Note: the PDK is modified. The flow below ran on IHP SG13G2 with a modified .lib file, in which the cells' delays, pin capacitances and power were randomly rescaled. The results are therefore not those of the original IHP SG13G2. The other PDK files (.lef, .gds, wire RC) are unchanged.

## config.mk

```make
export PLATFORM = ihp-sg13g2
export DESIGN_NAME = io_sched_flat
export DESIGN_NICKNAME = d
export VERILOG_FILES = /design/src/rtl/io_sched_if.sv /design/src/rtl/io_sched.sv /design/src/flat_wrapper.sv
export SDC_FILE = /design/constraint.sdc
export NUM_CORES = 1
export LEC_CHECK = 0
export BUFFER_PORTS_ARGS = -buffer_cell sg13g2_buf_2
export CORE_UTILIZATION = 48
export DETAILED_ROUTE_END_ITERATION = 12
export GPL_ROUTABILITY_DRIVEN = 0
export LIB_FILES = /design/modified/sg13g2_stdcell_typ_1p20V_25C.lib
export PLACE_DENSITY = 0.78
export SETUP_SLACK_MARGIN = 0.2
export SLEW_MARGIN = 20
export SYNTH_ARGS = -nofsm -noshare
export SYNTH_HDL_FRONTEND = slang
export SYNTH_SLANG_ARGS = --single-unit
```

## constraint.sdc

```tcl
create_clock -name clk -period 1.1 [get_ports clk]
set_input_delay 0.22 -clock clk [delete_from_list [all_inputs] [get_ports clk]]
set_output_delay 0.22 -clock clk [all_outputs]
set_load 0.005 [all_outputs]
```

## src/rtl/io_sched_if.sv

```systemverilog
// Processor-side strobes and streaming channels of the I/O scheduler.
// master = processor core plus external channel endpoints, slave = io_sched.
interface io_sched_if #(
    parameter int NPORT = 4,
    parameter int NBI   = 19,
    parameter int NBO   = 28
);
    logic [NPORT-1:0]     req_in;
    logic [NBI-1:0]       io_in;
    logic [NPORT-1:0]     out_en;
    logic [NBO-1:0]       io_out;
    logic [NPORT*NBI-1:0] s_data;
    logic [NPORT-1:0]     s_valid;
    logic [NPORT-1:0]     s_ready;
    logic [NPORT*NBO-1:0] m_data;
    logic [NPORT-1:0]     m_valid;
    logic [NPORT-1:0]     m_ready;
    logic                 clr_err;
    logic [NPORT-1:0]     underrun;
    logic [NPORT-1:0]     overrun;
    logic                 bus_err;

    modport master (
        output req_in, out_en, io_out, s_data, s_valid, m_ready, clr_err,
        input  io_in, s_ready, m_data, m_valid, underrun, overrun, bus_err
    );

    modport slave (
        input  req_in, out_en, io_out, s_data, s_valid, m_ready, clr_err,
        output io_in, s_ready, m_data, m_valid, underrun, overrun, bus_err
    );
endinterface

```

## src/rtl/io_sched.sv

```systemverilog
// I/O port scheduler: turns the processor's one-hot read/write strobes into
// valid/ready handshakes. One-entry buffer per input port (reads never wait),
// one-entry holding register per output port (writes never stall). Because the
// core cannot be stalled, violations are reported through sticky flags.
module io_sched #(
    parameter int NPORT = 4,
    parameter int NBI   = 19,
    parameter int NBO   = 28
) (
    input logic        clk,
    input logic        rst,
    io_sched_if.slave  bus
);

    // Lowest set bit of v as a one-hot vector; extra strobes are ignored.
    function automatic logic [NPORT-1:0] lowest_one(input logic [NPORT-1:0] v);
        logic [NPORT-1:0] r;
        r = '0;
        for (int i = NPORT - 1; i >= 0; i--) begin
            if (v[i]) begin
                r    = '0;
                r[i] = 1'b1;
            end
        end
        return r;
    endfunction

    // True when more than one bit of v is set.
    function automatic logic multi_hot(input logic [NPORT-1:0] v);
        return (v & (v - NPORT'(1))) != '0;
    endfunction

    logic [NPORT-1:0]     full;
    logic [NBI-1:0]       in_buf [NPORT];
    logic [NPORT*NBO-1:0] m_data_q;
    logic [NPORT-1:0]     m_valid_q;
    logic [NPORT-1:0]     underrun_q;
    logic [NPORT-1:0]     overrun_q;
    logic                 bus_err_q;

    logic [NPORT-1:0]     rd;
    logic [NPORT-1:0]     wr;
    logic [NPORT-1:0]     s_ready_w;
    logic [NBI-1:0]       io_in_w;

    assign rd        = lowest_one(bus.req_in);
    assign wr        = lowest_one(bus.out_en);
    // A buffer being read this cycle can take a new word in the same cycle.
    assign s_ready_w = ~full | rd;

    // Zero-latency read mux: stale contents are returned if the port is empty.
    always_comb begin
        io_in_w = '0;
        for (int k = 0; k < NPORT; k++) begin
            if (rd[k]) io_in_w = in_buf[k];
        end
    end

    // Input buffers, output holding registers and sticky flags.
    always_ff @(posedge clk) begin
        if (rst) begin
            full       <= '0;
            m_data_q   <= '0;
            m_valid_q  <= '0;
            underrun_q <= '0;
            overrun_q  <= '0;
            bus_err_q  <= 1'b0;
            for (int k = 0; k < NPORT; k++) in_buf[k] <= '0;
        end else begin
            for (int k = 0; k < NPORT; k++) begin
                if (bus.s_valid[k] && s_ready_w[k]) begin
                    in_buf[k] <= bus.s_data[k*NBI +: NBI];
                    full[k]   <= 1'b1;
                end else if (rd[k]) begin
                    full[k]   <= 1'b0;
                end

                // A write wins over a completing handshake, so m_valid stays up.
                if (wr[k]) begin
                    m_data_q[k*NBO +: NBO] <= bus.io_out;
                    m_valid_q[k]           <= 1'b1;
                end else if (bus.m_ready[k]) begin
                    m_valid_q[k]           <= 1'b0;
                end
            end

            // Set events take priority over clr_err.
            underrun_q <= (underrun_q & ~{NPORT{bus.clr_err}}) | (rd & ~full);
            overrun_q  <= (overrun_q & ~{NPORT{bus.clr_err}})
                        | (wr & m_valid_q & ~bus.m_ready);
            bus_err_q  <= (bus_err_q & ~bus.clr_err)
                        | multi_hot(bus.req_in) | multi_hot(bus.out_en);
        end
    end

    assign bus.io_in    = io_in_w;
    assign bus.s_ready  = s_ready_w;
    assign bus.m_data   = m_data_q;
    assign bus.m_valid  = m_valid_q;
    assign bus.underrun = underrun_q;
    assign bus.overrun  = overrun_q;
    assign bus.bus_err  = bus_err_q;

endmodule

```

## src/flat_wrapper.sv

```systemverilog
// flat-port wrapper written by rule: the top's interface ports become plain ports
module io_sched_flat 
#(
    parameter int NPORT = 4,
    parameter int NBI   = 19,
    parameter int NBO   = 28
)
  (clk, rst, bus_req_in, bus_out_en, bus_io_out, bus_s_data, bus_s_valid, bus_m_ready, bus_clr_err, bus_io_in, bus_s_ready, bus_m_data, bus_m_valid, bus_underrun, bus_overrun, bus_bus_err);
  io_sched_if #(.NPORT(NPORT), .NBI(NBI), .NBO(NBO)) bus_i ();
  input logic clk;
  input logic rst;
  input wire logic [$bits(bus_i.req_in)-1:0] bus_req_in;
  input wire logic [$bits(bus_i.out_en)-1:0] bus_out_en;
  input wire logic [$bits(bus_i.io_out)-1:0] bus_io_out;
  input wire logic [$bits(bus_i.s_data)-1:0] bus_s_data;
  input wire logic [$bits(bus_i.s_valid)-1:0] bus_s_valid;
  input wire logic [$bits(bus_i.m_ready)-1:0] bus_m_ready;
  input wire logic [$bits(bus_i.clr_err)-1:0] bus_clr_err;
  output wire logic [$bits(bus_i.io_in)-1:0] bus_io_in;
  output wire logic [$bits(bus_i.s_ready)-1:0] bus_s_ready;
  output wire logic [$bits(bus_i.m_data)-1:0] bus_m_data;
  output wire logic [$bits(bus_i.m_valid)-1:0] bus_m_valid;
  output wire logic [$bits(bus_i.underrun)-1:0] bus_underrun;
  output wire logic [$bits(bus_i.overrun)-1:0] bus_overrun;
  output wire logic [$bits(bus_i.bus_err)-1:0] bus_bus_err;
  assign bus_i.req_in = bus_req_in;
  assign bus_i.out_en = bus_out_en;
  assign bus_i.io_out = bus_io_out;
  assign bus_i.s_data = bus_s_data;
  assign bus_i.s_valid = bus_s_valid;
  assign bus_i.m_ready = bus_m_ready;
  assign bus_i.clr_err = bus_clr_err;
  assign bus_io_in = bus_i.io_in;
  assign bus_s_ready = bus_i.s_ready;
  assign bus_m_data = bus_i.m_data;
  assign bus_m_valid = bus_i.m_valid;
  assign bus_underrun = bus_i.underrun;
  assign bus_overrun = bus_i.overrun;
  assign bus_bus_err = bus_i.bus_err;
  io_sched #(.NPORT(NPORT), .NBI(NBI), .NBO(NBO)) u_core (.clk(clk), .rst(rst), .bus(bus_i));
endmodule
```

## ihp-sg13g2_excerpts/config.mk

```make
# Excerpt of ihp-sg13g2/config.mk
# The design's config.mk overrides what is set with ?=.
export DONT_USE_CELLS += \
sg13g2_lgcp_1 \
sg13g2_sighold \
sg13g2_slgcp_1 \
sg13g2_dfrbp_2
export IO_PLACER_V ?= Metal2
export IO_PLACER_H ?= Metal3
export MIN_ROUTING_LAYER    ?= Metal2
export MAX_ROUTING_LAYER    ?= Metal5
```

## ihp-sg13g2_excerpts/tech.lef

```lef
# Excerpt of ihp-sg13g2/lef/sg13g2_tech.lef
LAYER Metal1
  TYPE ROUTING ;
  DIRECTION HORIZONTAL ;
  PITCH 0.42 ;
  WIDTH 0.16 ;
END Metal1
LAYER Metal2
  TYPE ROUTING ;
  DIRECTION VERTICAL ;
  PITCH 0.48 ;
  WIDTH 0.20 ;
END Metal2
LAYER Metal3
  TYPE ROUTING ;
  DIRECTION HORIZONTAL ;
  PITCH 0.42 ;
  WIDTH 0.20 ;
END Metal3
LAYER Metal4
  TYPE ROUTING ;
  DIRECTION VERTICAL ;
  PITCH 0.48 ;
  WIDTH 0.20 ;
END Metal4
LAYER Metal5
  TYPE ROUTING ;
  DIRECTION HORIZONTAL ;
  PITCH 0.42 ;
  WIDTH 0.20 ;
END Metal5
# Excerpt of ihp-sg13g2/lef/sg13g2_stdcell.lef
SITE CoreSite
  CLASS CORE ;
  SIZE 0.48 BY 3.78 ;
END CoreSite
```

## ihp-sg13g2_excerpts/setRC.tcl

```tcl
# Excerpt of ihp-sg13g2/setRC.tcl
# Resistance in kohm and capacitance in pF, per um of wire. Final timing uses extracted values instead.
set_layer_rc -layer Metal2 -resistance 2.53519E-03 -capacitance 1.69121E-04
set_layer_rc -layer Metal3 -resistance 1.54329E-03 -capacitance 1.82832E-04
set_layer_rc -layer Metal4 -resistance 6.31424E-04 -capacitance 1.66454E-04
set_layer_rc -layer Metal5 -resistance 6.84051E-04 -capacitance 8.57431E-05
set_wire_rc -signal -resistance 2.07259E-03 -capacitance 1.73072E-04
set_wire_rc -clock -resistance 2.48603E-03 -capacitance 1.44812E-04
```

## ihp-sg13g2_excerpts/modified/cells.lib

```liberty
/* modified .lib: these are not the original PDK's values */
/* Excerpt of the modified library that the flow read. It holds, for a selection of cell families,
   the type with the most total area after synthesis of run 1. It also covers part of the worst
   setup path after synthesis of run 1. Delay tables are given for some arcs of that path, cut to
   the rows and columns near its slews and loads. Where several tables fit an arc's edges, the
   slowest sets its delay; tables that set no delay on this path are left out. The other tables are
   samples, cut to their first index points. Other cells, attributes and tables are omitted. */
/* /design/modified/sg13g2_stdcell_typ_1p20V_25C.lib (modified) */
library (sg13g2_stdcell_typ_1p20V_25C) {
  delay_model : table_lookup;
  capacitive_load_unit (1,pf);
  leakage_power_unit : "1pW";
  time_unit : "1ns";
  voltage_unit : "1V";
  nom_voltage : 1.2;
  power_lut_template (POWER_7x7ds1) {
    variable_1 : input_transition_time;
    variable_2 : total_output_net_capacitance;
  }
  lu_table_template (TIMING_DELAY_7x7ds1) {
    variable_1 : input_net_transition;
    variable_2 : total_output_net_capacitance;
  }
  power_lut_template (passive_POWER_7x1ds1) {
    variable_1 : input_transition_time;
  }
  cell (sg13g2_a21oi_1) {
    area : 9.072;
    cell_leakage_power : 109.898;
    pin (Y) {
      direction : "output";
      function : "!((A1*A2)+B1)";
      internal_power () {
        related_pin : "B1";
        rise_power (POWER_7x7ds1) {
          index_1 ("0.0186, 0.0966, 0.174");
          index_2 ("0.001, 0.0234, 0.039");
          values ( \
            "0.00242526, 0.00290915, 0.00286451", \
            "0.00236097, 0.00264001, 0.00269195", \
            "0.00252751, 0.00255723, 0.00262158" \
          );
        }
      }
    }
    pin (A1) {
      direction : "input";
      capacitance : 0.00271253;
    }
    pin (A2) {
      direction : "input";
      capacitance : 0.00274454;
    }
    pin (B1) {
      direction : "input";
      capacitance : 0.00259046;
    }
  }
  cell (sg13g2_a22oi_1) {
    area : 10.8486;
    pin (Y) {
      direction : "output";
      function : "!((A1*A2)+(B1*B2))";
      timing () {
        related_pin : "B1";
        timing_sense : negative_unate;
        timing_type : combinational;
        when : "(A1 * !A2)";
        cell_fall (TIMING_DELAY_7x7ds1) {
          index_1 ("0.0186, 0.0966");
          index_2 ("0.001, 0.0234");
          values ( \
            "0.037325, 0.125897", \
            "0.0618202, 0.161286" \
          );
        }
      }
    }
    pin (A1) {
      direction : "input";
      capacitance : 0.00279325;
    }
    pin (A2) {
      direction : "input";
      capacitance : 0.00278612;
    }
    pin (B1) {
      direction : "input";
      capacitance : 0.00273408;
    }
    pin (B2) {
      direction : "input";
      capacitance : 0.00271385;
    }
  }
  cell (sg13g2_and3_1) {
    area : 12.7008;
    cell_leakage_power : 152.528;
    pin (X) {
      direction : "output";
      function : "(A*B*C)";
      timing () {
        related_pin : "C";
        timing_sense : positive_unate;
        timing_type : combinational;
        cell_rise (TIMING_DELAY_7x7ds1) {
          index_1 ("0.0966, 0.174, 0.3294");
          index_2 ("0.001, 0.0234");
          values ( \
            "0.1782, 0.280815", \
            "0.206252, 0.310835", \
            "0.249048, 0.357665" \
          );
        }
      }
    }
    pin (A) {
      direction : "input";
      capacitance : 0.00180036;
    }
    pin (B) {
      direction : "input";
      capacitance : 0.00178523;
    }
    pin (C) {
      direction : "input";
      capacitance : 0.00179096;
    }
  }
  cell (sg13g2_buf_8) {
    area : 23.5872;
    cell_leakage_power : 588.787;
    pin (X) {
      direction : "output";
      function : "A";
      timing () {
        related_pin : "A";
        timing_sense : positive_unate;
        timing_type : combinational;
        cell_fall (TIMING_DELAY_7x7ds1) {
          index_1 ("0.0186, 0.0966, 0.174");
          index_2 ("0.001, 0.1872, 0.312");
          values ( \
            "0.0743881, 0.151729, 0.193876", \
            "0.118234, 0.197002, 0.23922", \
            "0.147426, 0.228748, 0.270983" \
          );
        }
      }
    }
    pin (A) {
      direction : "input";
      capacitance : 0.00779486;
    }
  }
  cell (sg13g2_dfrbpq_1) {
    area : 48.9888;
    cell_leakage_power : 464.57;
    pin (Q) {
      direction : "output";
      function : "IQ";
      timing () {
        related_pin : "CLK";
        timing_sense : non_unate;
        timing_type : rising_edge;
        cell_rise (TIMING_DELAY_7x7ds1) {
          index_1 ("0.0186, 0.0966, 0.174");
          index_2 ("0.001, 0.0234, 0.039");
          values ( \
            "0.139118, 0.197185, 0.235736", \
            "0.172556, 0.231135, 0.269789", \
            "0.195401, 0.253873, 0.292517" \
          );
        }
      }
    }
    pin (CLK) {
      direction : "input";
      capacitance : 0.00265889;
      internal_power () {
        rise_power (passive_POWER_7x1ds1) {
          index_1 ("0.0186, 0.0966");
          values ( \
            "0.0148027, 0.0142851" \
          );
        }
      }
    }
    pin (D) {
      direction : "input";
      capacitance : 0.00136284;
    }
    pin (RESET_B) {
      direction : "input";
      capacitance : 0.00488319;
    }
    ff (IQ,IQN) {
      clear : "RESET_B'";
      clocked_on : "CLK";
      next_state : "D";
    }
  }
  cell (sg13g2_inv_1) {
    area : 5.4432;
    cell_leakage_power : 45.3623;
    pin (Y) {
      direction : "output";
      function : "!(A)";
      timing () {
        related_pin : "A";
        timing_sense : negative_unate;
        timing_type : combinational;
        cell_rise (TIMING_DELAY_7x7ds1) {
          index_1 ("0.0186, 0.0966, 0.174");
          index_2 ("0.001, 0.0234, 0.039");
          values ( \
            "0.0259115, 0.10697, 0.161453", \
            "0.0501901, 0.160498, 0.217151", \
            "0.0623187, 0.202898, 0.266159" \
          );
        }
      }
    }
    pin (A) {
      direction : "input";
      capacitance : 0.00275275;
    }
  }
  cell (sg13g2_mux2_1) {
    area : 18.144;
    cell_leakage_power : 150.267;
    pin (X) {
      direction : "output";
      function : "(!S*A0)+(S*A1)";
      timing () {
        related_pin : "A0";
        timing_sense : positive_unate;
        timing_type : combinational;
        cell_rise (TIMING_DELAY_7x7ds1) {
          index_1 ("0.0186, 0.0966, 0.174");
          index_2 ("0.001, 0.0234, 0.039");
          values ( \
            "0.0598771, 0.1134, 0.147043", \
            "0.0867929, 0.140568, 0.174284", \
            "0.105109, 0.159561, 0.193385" \
          );
        }
      }
    }
    pin (A0) {
      direction : "input";
      capacitance : 0.002002;
    }
    pin (A1) {
      direction : "input";
      capacitance : 0.00207692;
    }
    pin (S) {
      direction : "input";
      capacitance : 0.00363622;
    }
  }
  cell (sg13g2_nand2_1) {
    area : 7.2576;
    cell_leakage_power : 89.3702;
    pin (Y) {
      direction : "output";
      function : "!(A*B)";
      timing () {
        related_pin : "A";
        timing_sense : negative_unate;
        timing_type : combinational;
        cell_rise (TIMING_DELAY_7x7ds1) {
          index_1 ("0.0186, 0.0966");
          index_2 ("0.001, 0.0234");
          values ( \
            "0.0190831, 0.0729627", \
            "0.0367127, 0.108791" \
          );
        }
      }
      internal_power () {
        related_pin : "B";
        rise_power (POWER_7x7ds1) {
          index_1 ("0.0186, 0.0966, 0.174");
          index_2 ("0.001, 0.0234, 0.039");
          values ( \
            "0.00199488, 0.00214576, 0.00212052", \
            "0.00183887, 0.00200654, 0.00201186", \
            "0.00195784, 0.00194348, 0.00198143" \
          );
        }
      }
    }
    pin (A) {
      direction : "input";
      capacitance : 0.00256848;
    }
    pin (B) {
      direction : "input";
      capacitance : 0.00265053;
    }
  }
  cell (sg13g2_nor2_2) {
    area : 10.8864;
    pin (Y) {
      direction : "output";
      function : "!(A+B)";
      timing () {
        related_pin : "A";
        timing_sense : negative_unate;
        timing_type : combinational;
        cell_rise (TIMING_DELAY_7x7ds1) {
          index_1 ("0.0186, 0.0966");
          index_2 ("0.001, 0.0234");
          values ( \
            "0.0571222, 0.153994", \
            "0.0909557, 0.198502" \
          );
        }
      }
    }
    pin (A) {
      direction : "input";
      capacitance : 0.00516495;
    }
    pin (B) {
      direction : "input";
      capacitance : 0.00498784;
    }
  }
  cell (sg13g2_nor2b_1) {
    area : 9.072;
    cell_leakage_power : 126.35;
    pin (Y) {
      direction : "output";
      function : "!(A+!B_N)";
    }
    pin (A) {
      direction : "input";
      capacitance : 0.0026019;
    }
    pin (B_N) {
      direction : "input";
      capacitance : 0.00201668;
    }
  }
  cell (sg13g2_o21ai_1) {
    area : 9.072;
    cell_leakage_power : 117.775;
    pin (Y) {
      direction : "output";
      function : "!((A1+A2)*B1)";
      timing () {
        related_pin : "B1";
        timing_sense : negative_unate;
        timing_type : combinational;
        when : "(!A1 * A2)";
        cell_rise (TIMING_DELAY_7x7ds1) {
          index_1 ("0.0186, 0.0966");
          index_2 ("0.001, 0.0234");
          values ( \
            "0.0217554, 0.0862063", \
            "0.0414934, 0.122222" \
          );
        }
      }
    }
    pin (A1) {
      direction : "input";
      capacitance : 0.00370871;
    }
    pin (A2) {
      direction : "input";
      capacitance : 0.00367466;
    }
    pin (B1) {
      direction : "input";
      capacitance : 0.00353059;
    }
  }
  cell (sg13g2_or2_1) {
    area : 9.072;
    cell_leakage_power : 76.9797;
    pin (X) {
      direction : "output";
      function : "(A+B)";
      timing () {
        related_pin : "A";
        timing_sense : positive_unate;
        timing_type : combinational;
        cell_rise (TIMING_DELAY_7x7ds1) {
          index_1 ("0.0186, 0.0966");
          index_2 ("0.001, 0.0234, 0.039");
          values ( \
            "0.064258, 0.139469, 0.188982", \
            "0.106625, 0.182432, 0.232006" \
          );
        }
      }
    }
    pin (A) {
      direction : "input";
      capacitance : 0.00209844;
    }
    pin (B) {
      direction : "input";
      capacitance : 0.00195255;
    }
  }
  cell (sg13g2_tiehi) {
    area : 7.2576;
    cell_leakage_power : 51.6788;
    pin (L_HI) {
      direction : "output";
      function : "1";
    }
  }
}
```

(results with the modified .lib)
# Word-level counts from Yosys, hierarchy flattened
# Memories as Yosys holds them, arrays and structs flattened.
# Cells that the tools add are included.
# totals
reg_bits	129
input_bits	123
word_cells	99
memories	1
ram_bits	76
# op_classes
addsub	2
n_bitwise	21
muxes	46
reduce_logical	14
# memory_table
memory	words	width	rd	rd_ports_with_merged_regs	wr	line	text
u_core.in_buf	4	19	4	0	4	io_sched.sv:34	logic [NBI-1:0] in_buf [NPORT];
# op_table
op	n
19-bit two-way mux	8
4-bit two-way mux	8
1-bit two-way mux	30
4-bit bitwise AND	7
2-bit nonzero test	8
4-bit inverter	3
4-bit bitwise OR	3
4-bit nonzero test	2
4-bit by 1-bit subtractor with 4-bit output, second input constant	2
1-bit bitwise OR	6
1-bit logical AND	4
1-bit bitwise AND	1
1-bit inverter	1

# Longest topological paths before layout
# Gate-level depths: netlist of run 1.
# logic_depth
depth_word	10
depth_mapped	8

# Worst setup path after synthesis of run 1
# OpenSTA, ideal clock, no wires.
# synth_path
path_type	in2out
startpoint	input bus_req_in[1]
endpoint	output bus_io_in[17]
cell_stages	7
arrival_time_ns	0.924
path_slack_ns	-0.044
cell_sequence	buf_8 nor2_2 and3_1 buf_8 buf_8 a22oi_1 o21ai_1
# synth_via
elab_chain_len	6
# synth_lines
item	line	text
start, declared	flat_wrapper.sv:12	input wire logic [$bits(bus_i.req_in)-1:0] bus_req_in;
4-bit two-way mux * (2 in series)	io_sched.sv:20	if (v[i]) begin
19-bit two-way mux (3 in series)	io_sched.sv:55	if (rd[k]) io_in_w = in_buf[k];
19-bit two-way mux *	io_sched.sv:55	
end, declared	flat_wrapper.sv:19	output wire logic [$bits(bus_i.io_in)-1:0] bus_io_in;
# Mark *: on every way between the ends. The rest lies on a longest branch, timed or not.

# Final worst setup path of run 1
# layout_path
startpoint	input bus_req_in[0]
endpoint	output bus_io_in[6]
# layout_via
elab_chain_len	5
# layout_lines
item	line
4-bit two-way mux *	io_sched.sv:20
19-bit two-way mux (3 in series)	io_sched.sv:55
19-bit two-way mux *	io_sched.sv:55
# Marked as above.

# Use of the excerpt's cells after synthesis of run 1
# synth_cells_by_type
cell	n	area_um2
dfrbpq_1	205	10042.7
nand2_1	243	1763.6
a21oi_1	126	1143.1
a22oi_1	41	444.8
o21ai_1	43	390.1
nor2b_1	42	381.0
buf_8	15	353.8
mux2_1	19	344.7
inv_1	48	261.3
nor2_2	3	32.7
and3_1	2	25.4
or2_1	1	9.1
tiehi	1	7.3
types not in the excerpt (18)	196	2066.6
all cells	985	17266.1

# Worst setup path after synthesis of run 1, arc by arc
# OpenSTA, ideal clock, no wires.
# synth_launch
path_type	in2out
input_arrival_ns	0.2200
# synth_path_arcs
cell	arc	edge_in_out	input_slew_ns	fanout	load_cap_pF	arc_delay_ns
buf_8	A->X	fall->fall	0.0000	5	0.0169	0.0705
nor2_2	A->Y	fall->rise	0.0252	5	0.0153	0.1226
and3_1	C->X	rise->rise	0.1178	1	0.0079	0.2178
buf_8	A->X	rise->rise	0.0697	2	0.0237	0.1058
buf_8	A->X	rise->rise	0.0326	10	0.0286	0.0867
a22oi_1	B1->Y	rise->fall	0.0334	1	0.0034	0.0518
o21ai_1	B1->Y	fall->rise	0.0719	1	0.0050	0.0487
# synth_capture
arrival_time_ns	0.9238
required_ns	0.8800
path_slack_ns	-0.0438

(results with the modified .lib)
==> results of run 1 <==
==> cells by family after synthesis <==
| family | Yosys count | synth area share (%) |
|---|---|---|
| AO/OA/AOI/OAI | 254 | 14.7 |
| buffers and inverters | 130 | 7.25 |
| flip-flops | 205 | 58.2 |
| multiplexers | 19 | 2.00 |
| other | 1 | 0.0420 |
| AND/OR/NAND/NOR | 376 | 17.8 |
==> worst max-delay path by stage <==
stage	slack, ps	to	cells past startpoint	from
after floorplan	-30	bus_io_in[17]	7	bus_req_in[0]
after global placement	-210	bus_io_in[6]	8	bus_req_in[1]
after detailed placement	-230	bus_io_in[15]	8	bus_req_in[1]
after CTS	-150	bus_io_in[15]	8	bus_req_in[1]
after global routing	-210	bus_io_in[6]	8	bus_req_in[0]
final	-160	bus_io_in[6]	8	bus_req_in[0]
==> cell usage in the layout, fill, tap and decap left out, types with 10 or more instances in the layout <==
| cell | synthesis | layout |
|---|---|---|
| dfrbpq_2 | 0 | 40 |
| buf_2 | 19 | 289 |
| a22oi_1 | 41 | 41 |
| buf_8 | 15 | 55 |
| nand2_1 | 243 | 189 |
| nand2_2 | 0 | 54 |
| nand2b_1 | 33 | 33 |
| buf_4 | 5 | 10 |
| mux2_1 | 19 | 19 |
| nor3_2 | 10 | 26 |
| a21oi_1 | 126 | 125 |
| buf_1 | 39 | 89 |
| inv_1 | 48 | 46 |
| nor2b_1 | 42 | 42 |
| o21ai_1 | 43 | 43 |
| a21o_1 | 40 | 40 |
| buf_16 | 2 | 41 |
| tiehi | 1 | 205 |
| nor3_1 | 28 | 12 |
| dfrbpq_1 | 205 | 165 |
==> flip-flops by register name, indices dropped and copies added (netlist names) <==
name / count
u_core.bus.overrun: 4
u_core.full: 4
u_core.in_buf: 76
u_core.bus.m_valid: 4
u_core.bus.m_data: 112
u_core.bus.bus_err: 1
u_core.bus.underrun: 4
==> critical path: cells and delay by family <==
kind,cells,cell delay (ps)
buffers and inverters,4,410
AOI/OAI and AO/OA,2,100
and+or+nand+nor,2,310
==> per-stage QoR <==
stage,cell area [um2],utilization (%),setup TNS [ps],hold slack (ps)
4_1_cts,24100,68.9,-2450,29.8
3_3_place_gp,22400,63.8,-8650,238
3_5_place_dp,22400,63.9,-11350,240
6_report,24700,70.6,-3060,42.3
2_1_floorplan,19200,-,-486,227
5_1_grt,24700,70.6,-4420,15.4
==> layer usage <==
metal | track usage (%) | vias to the layer above | wire [um]
Metal2 | 27.9 | 3867 | 23200
Metal4 | 0.494 | 10 | 1940
Metal1 | - | 4448 | -
Metal3 | 16.3 | 270 | 18100
Metal5 | 0 | - | 53
==> report_power, final <==
part	switching [mW]	internal, mW
combinational	0.730	1.05
clock	2.06	5.57
sequential	0.142	14.1
total	2.93	20.7
==> cell type report <==
type / instances / area [um2] / share of cell area, %
Timing Repair Buffer: 450 / 5160 / 20.8
Clock buffer: 34 / 1410 / 5.70
Sequential cell: 205 / 10100 / 40.9
Tie cell: 205 / 1490 / 6.01
Multi-Input combinational cell: 649 / 6290 / 25.4
Inverter: 50 / 287 / 1.16
==> what timing repair did <==
action                                  CTS  global route
setup buffers                            15            14
pin swaps                                14            20
gates resized for setup                  32            85
hold buffers                              0             0
endpoints found under the setup margin   49           123
==> impl_metrics.json, run 1 <==
{
  "status": "finished, violations left",
  "violations": "setup timing",
  "well_tap_count": 0,
  "row_count": 49,
  "synthFlopType": "dfrbpq_1",
  "synthesis.area_per_instance_um2": 17.5,
  "tritoncts": "done",
  "clockBufferDepth": 3,
  "io_pins": 271,
  "via_per_inst": 5.40,
  "required_ps": 880,
  "ir_drop_mv": 16.8,
  "finalCritPeriodShare_pct": 115,
  "die_h_um": 225,
  "setup_viol": 33,
  "p_per_area_nw_per_um2": 956,
  "wire_per_inst_um": 27.2,
  "min_to": "u_core.in_buf[0][14]",
  "place_inst": 1530,
  "synth-seq-area-share_pct": 58.2,
  "finalPower_mw": 23.6,
  "post-synth-top-area-cell": "dfrbpq_1",
  "clock.fmax_mhz": 794,
  "layout_min_cycle_time_ps": 1260,
  "finalHoldViolCount": 0,
  "synth_most_common_cell": "nand2_1",
  "nets": 1715,
  "drive_gt1_share_pct": 33.4,
  "grt_pass1_wl_mm": 63.6,
  "r2r-start": "u_core.full[2]",
  "cts.sinks": 205,
  "core_area_um2": 35000,
  "synthTopCellsByCount": "nand2_1, dfrbpq_1, a21oi_1, inv_1, o21ai_1",
  "ys_warn_count": 1,
  "grt_max_degree": 9,
  "portBuffers": 270,
  "numCtsBuffers": 31,
  "vias": 8595,
  "ant_nets": 0,
  "cp_cell_sequence": "buf_16 -> nor2_2 -> and3_2 -> buf_8 -> buf_1 -> a22oi_1 -> o21ai_1 -> buf_2",
  "dp_slack_ps": -229,
  "insertedDiodeCount": 0,
  "hpwl_mm": 34.2,
  "skew_ps": 6.19,
  "drc": 0,
  "wl_mm": 43.3,
  "reg2regPathDepth": 9,
  "grt_pass1_vias": 8788,
  "stdcell_count": 1593,
  "synthesis.instances": 985,
  "min_path_cells": 3,
  "synthDistinctLibCells": 31,
  "drv_slew": 0,
  "setup_slack_ps": -160,
  "path_class": "primary input to primary output",
  "tightest_slew_ps": 213,
  "start_kind": "primary input",
  "cts_max_level": 2,
  "fillCellCount": 1574,
  "maxSlewHeadroom_pct": 91.5,
  "dieArea_um2": 50500,
  "cp_max_fo": 8,
  "end_kind": "primary output",
  "min-delay-start": "bus_s_data[14]",
  "cts-root-buf": "buf_8",
  "die_w_um": 225,
  "crit_slowest_cell": "and3_2",
  "maxCapViolCount": 0,
  "yosys-top-cells-area": "dfrbpq_1, nand2_1, a21oi_1",
  "hp-class": "primary input to flop",
  "power.static_leakage_nw": 752,
  "syn_to_final_growth_pct": 43.3,
  "clkSlewWorstSetupHoldPaths_ps": 30,
  "antenna_found_initial": 0,
  "syn-cell-area_um2": 17300,
  "initial_utilization_pct": 49.3,
  "reg2reg_slack_ps": 50,
  "firstDrtPassIters": 4,
  "grt_usage_pct": 10.8,
  "rsz0062_at_grt": "yes",
  "drt_iter0_markers": 459,
  "rr_endpoint": "u_core.in_buf[2][8]",
  "synth-seq-cells": 205,
  "slowest_delay_ps": 230,
  "clock_latency_ps": 350,
  "synthDominantCellAreaShare_pct": 58.2,
  "overflow": 0,
  "drv_fanout": 0,
  "cp_data_arrival_time_ps": 1040
}
(Power assumes the default switching activity.)
==> inputs of run 2 (changes only) <==
--- a/config.mk
+++ b/config.mk
@@ -11,7 +11,6 @@
 export GPL_ROUTABILITY_DRIVEN = 0
 export LIB_FILES = /design/modified/sg13g2_stdcell_typ_1p20V_25C.lib
 export PLACE_DENSITY = 0.78
-export SETUP_SLACK_MARGIN = 0.2
 export SLEW_MARGIN = 20
 export SYNTH_ARGS = -nofsm -noshare
 export SYNTH_HDL_FRONTEND = slang
(results with the modified .lib)
==> impl_metrics.json, run 2 (synthesis results as in run 1) <==
{
  "antenna_found_initial": 0,
  "largest_register_ff_count": 112,
  "clock_latency_ps": 350,
  "stdcell_count": 1553,
  "metal2_length_mm": 20.3,
  "numCtsBuffers": 31,
  "place_inst": 1514,
  "cp_max_fo": 8,
  "layout_common_cells": "buf_2, nand2_1, dfrbpq_1, tiehi, a21oi_1",
  "cts.sinks": 205,
  "initial_utilization_pct": 49.3,
  "dr_wl_metal3_mm": 18.5,
  "hp-class": "primary input to flop",
  "hpwl_mm": 31.9,
  "syn_to_final_growth_pct": 35.8,
  "cp_common_cell": "buf_16",
  "drc": 0,
  "ir_drop_mv": 38.0,
  "portBuffers": 270,
  "p_per_area_nw_per_um2": 995,
  "grt_pass1_vias": 8497,
  "via_per_inst": 5.24,
  "power.static_leakage_nw": 798,
  "finalCritPeriodShare_pct": 114,
  "layout_min_cycle_time_ps": 1250,
  "grt_usage_pct": 10.1,
  "slowest_delay_ps": 200,
  "setup_viol": 20,
  "drv_slew": 0,
  "firstDrtPassIters": 5,
  "reg2regPathDepth": 8,
  "ant_nets": 0,
  "drive_gt1_share_pct": 25.3,
  "postLayoutCoreUtil_pct": 66.9,
  "die_h_um": 225,
  "wire_per_inst_um": 25.5,
  "clock.fmax_mhz": 799,
  "dr_wl_metal4_um": 803,
  "maxSlewHeadroom_pct": 89.0,
  "maxCapViolCount": 0,
  "violations": "setup timing",
  "finalHoldViolCount": 0,
  "grt_max_degree": 9,
  "cp_data_arrival_time_ps": 1030,
  "tritoncts": "done",
  "end_kind": "primary output",
  "dpl_cell_area_um2": 21800,
  "cts_max_level": 2,
  "fin_area_um2": 23400,
  "vias": 8145,
  "row_count": 49,
  "rsz0062_at_grt": "yes",
  "cts-root-buf": "buf_8",
  "clkSlewWorstSetupHoldPaths_ps": 30,
  "drv_fanout": 0,
  "cp_cell_sequence": "buf_16 -> nor2_2 -> and3_1 -> buf_8 -> buf_16 -> a22oi_1 -> o21ai_1 -> buf_2",
  "well_tap_count": 0,
  "layout_commonest_cell": "buf_2",
  "insertedDiodeCount": 0,
  "dr.max_layer_used": "Metal5",
  "core_area_um2": 35000,
  "drt_iter0_markers": 414,
  "grt_pass1_wl_mm": 60.1,
  "io_pins": 271,
  "die_w_um": 225,
  "cts_hold_buffers": 0,
  "nets": 1675,
  "dieArea_um2": 50500,
  "setup_slack_ps": -151,
  "overflow": 0,
  "fillCellCount": 1656,
  "start_kind": "primary input",
  "skew_ps": 10.7,
  "min_path_cells": 3,
  "required_ps": 880,
  "tightest_slew_ps": 276,
  "status": "finished, violations left",
  "path_class": "primary input to primary output",
  "wl_mm": 39.6,
  "crit_slowest_cell": "and3_1",
  "clockBufferDepth": 3
}
-- run 2: changes by cell type in the layout (fill, tap and decap cells not counted), sizes merged --
cell  delta
buf     -40
-- run 2: critical path: cells and delay by family --
family | cells | cell delay [ps]
simple gates | 2 | 290
compound gates | 2 | 120
buf+inv | 4 | 410
-- run 2: what timing repair did --
item / 4_1_cts / 5_1_grt
endpoints found under the setup margin: 21 / 31
setup buffers: 3 / 3
pin swaps: 8 / 14
gates resized for setup: 13 / 9
-- run 2: where the power goes --
group	internal, mW	switching [mW]
sequential	14.1	0.116
clock	5.57	2.06
combinational	0.858	0.667
-- run 2: area by class of cell --
type	count	area (um2)	share of cell area, %
Tie cell	205	1490	6.35
Multi-Input combinational cell	649	5970	25.5
Clock buffer	34	1410	6.02
Inverter	50	294	1.25
Timing Repair Buffer	410	4240	18.1
Sequential cell	205	10000	42.8
-- run 2: through the flow --
| step | setup TNS (ps) | setup slack (ps) | total power, mW | hold slack [ps] |
|---|---|---|---|---|
| 5_1_grt | -3340 | -210 | 23.8 | 8.19 |
| 3_3_place_gp | -9520 | -177 | 15.7 | 234 |
| 6_report | -2070 | -151 | 23.3 | 45.3 |
| 2_1_floorplan | -535 | -30.2 | 15.0 | 227 |
| 3_5_place_dp | -11900 | -192 | 15.8 | 238 |
| 4_1_cts | -2410 | -160 | 23.4 | 17.7 |
-- run 2: layer usage --
| metal | up-vias | GRT usage (%) |
|---|---|---|
| Metal1 | 4359 | - |
| Metal2 | 3643 | 24.5 |
| Metal3 | 138 | 16.8 |
| Metal4 | 5 | 0 |
| Metal5 | - | 0 |
-- run 2: worst paths after layout --
kind / slack, ps / from / to
min reg2reg: 240 / u_core.in_buf[0][17] / u_core.in_buf[0][17]
max: -150 / bus_req_in[0] / bus_io_in[16]
min: 50 / bus_s_data[15] / u_core.in_buf[0][15]
max reg2reg: 60 / u_core.full[2] / u_core.in_buf[2][17]
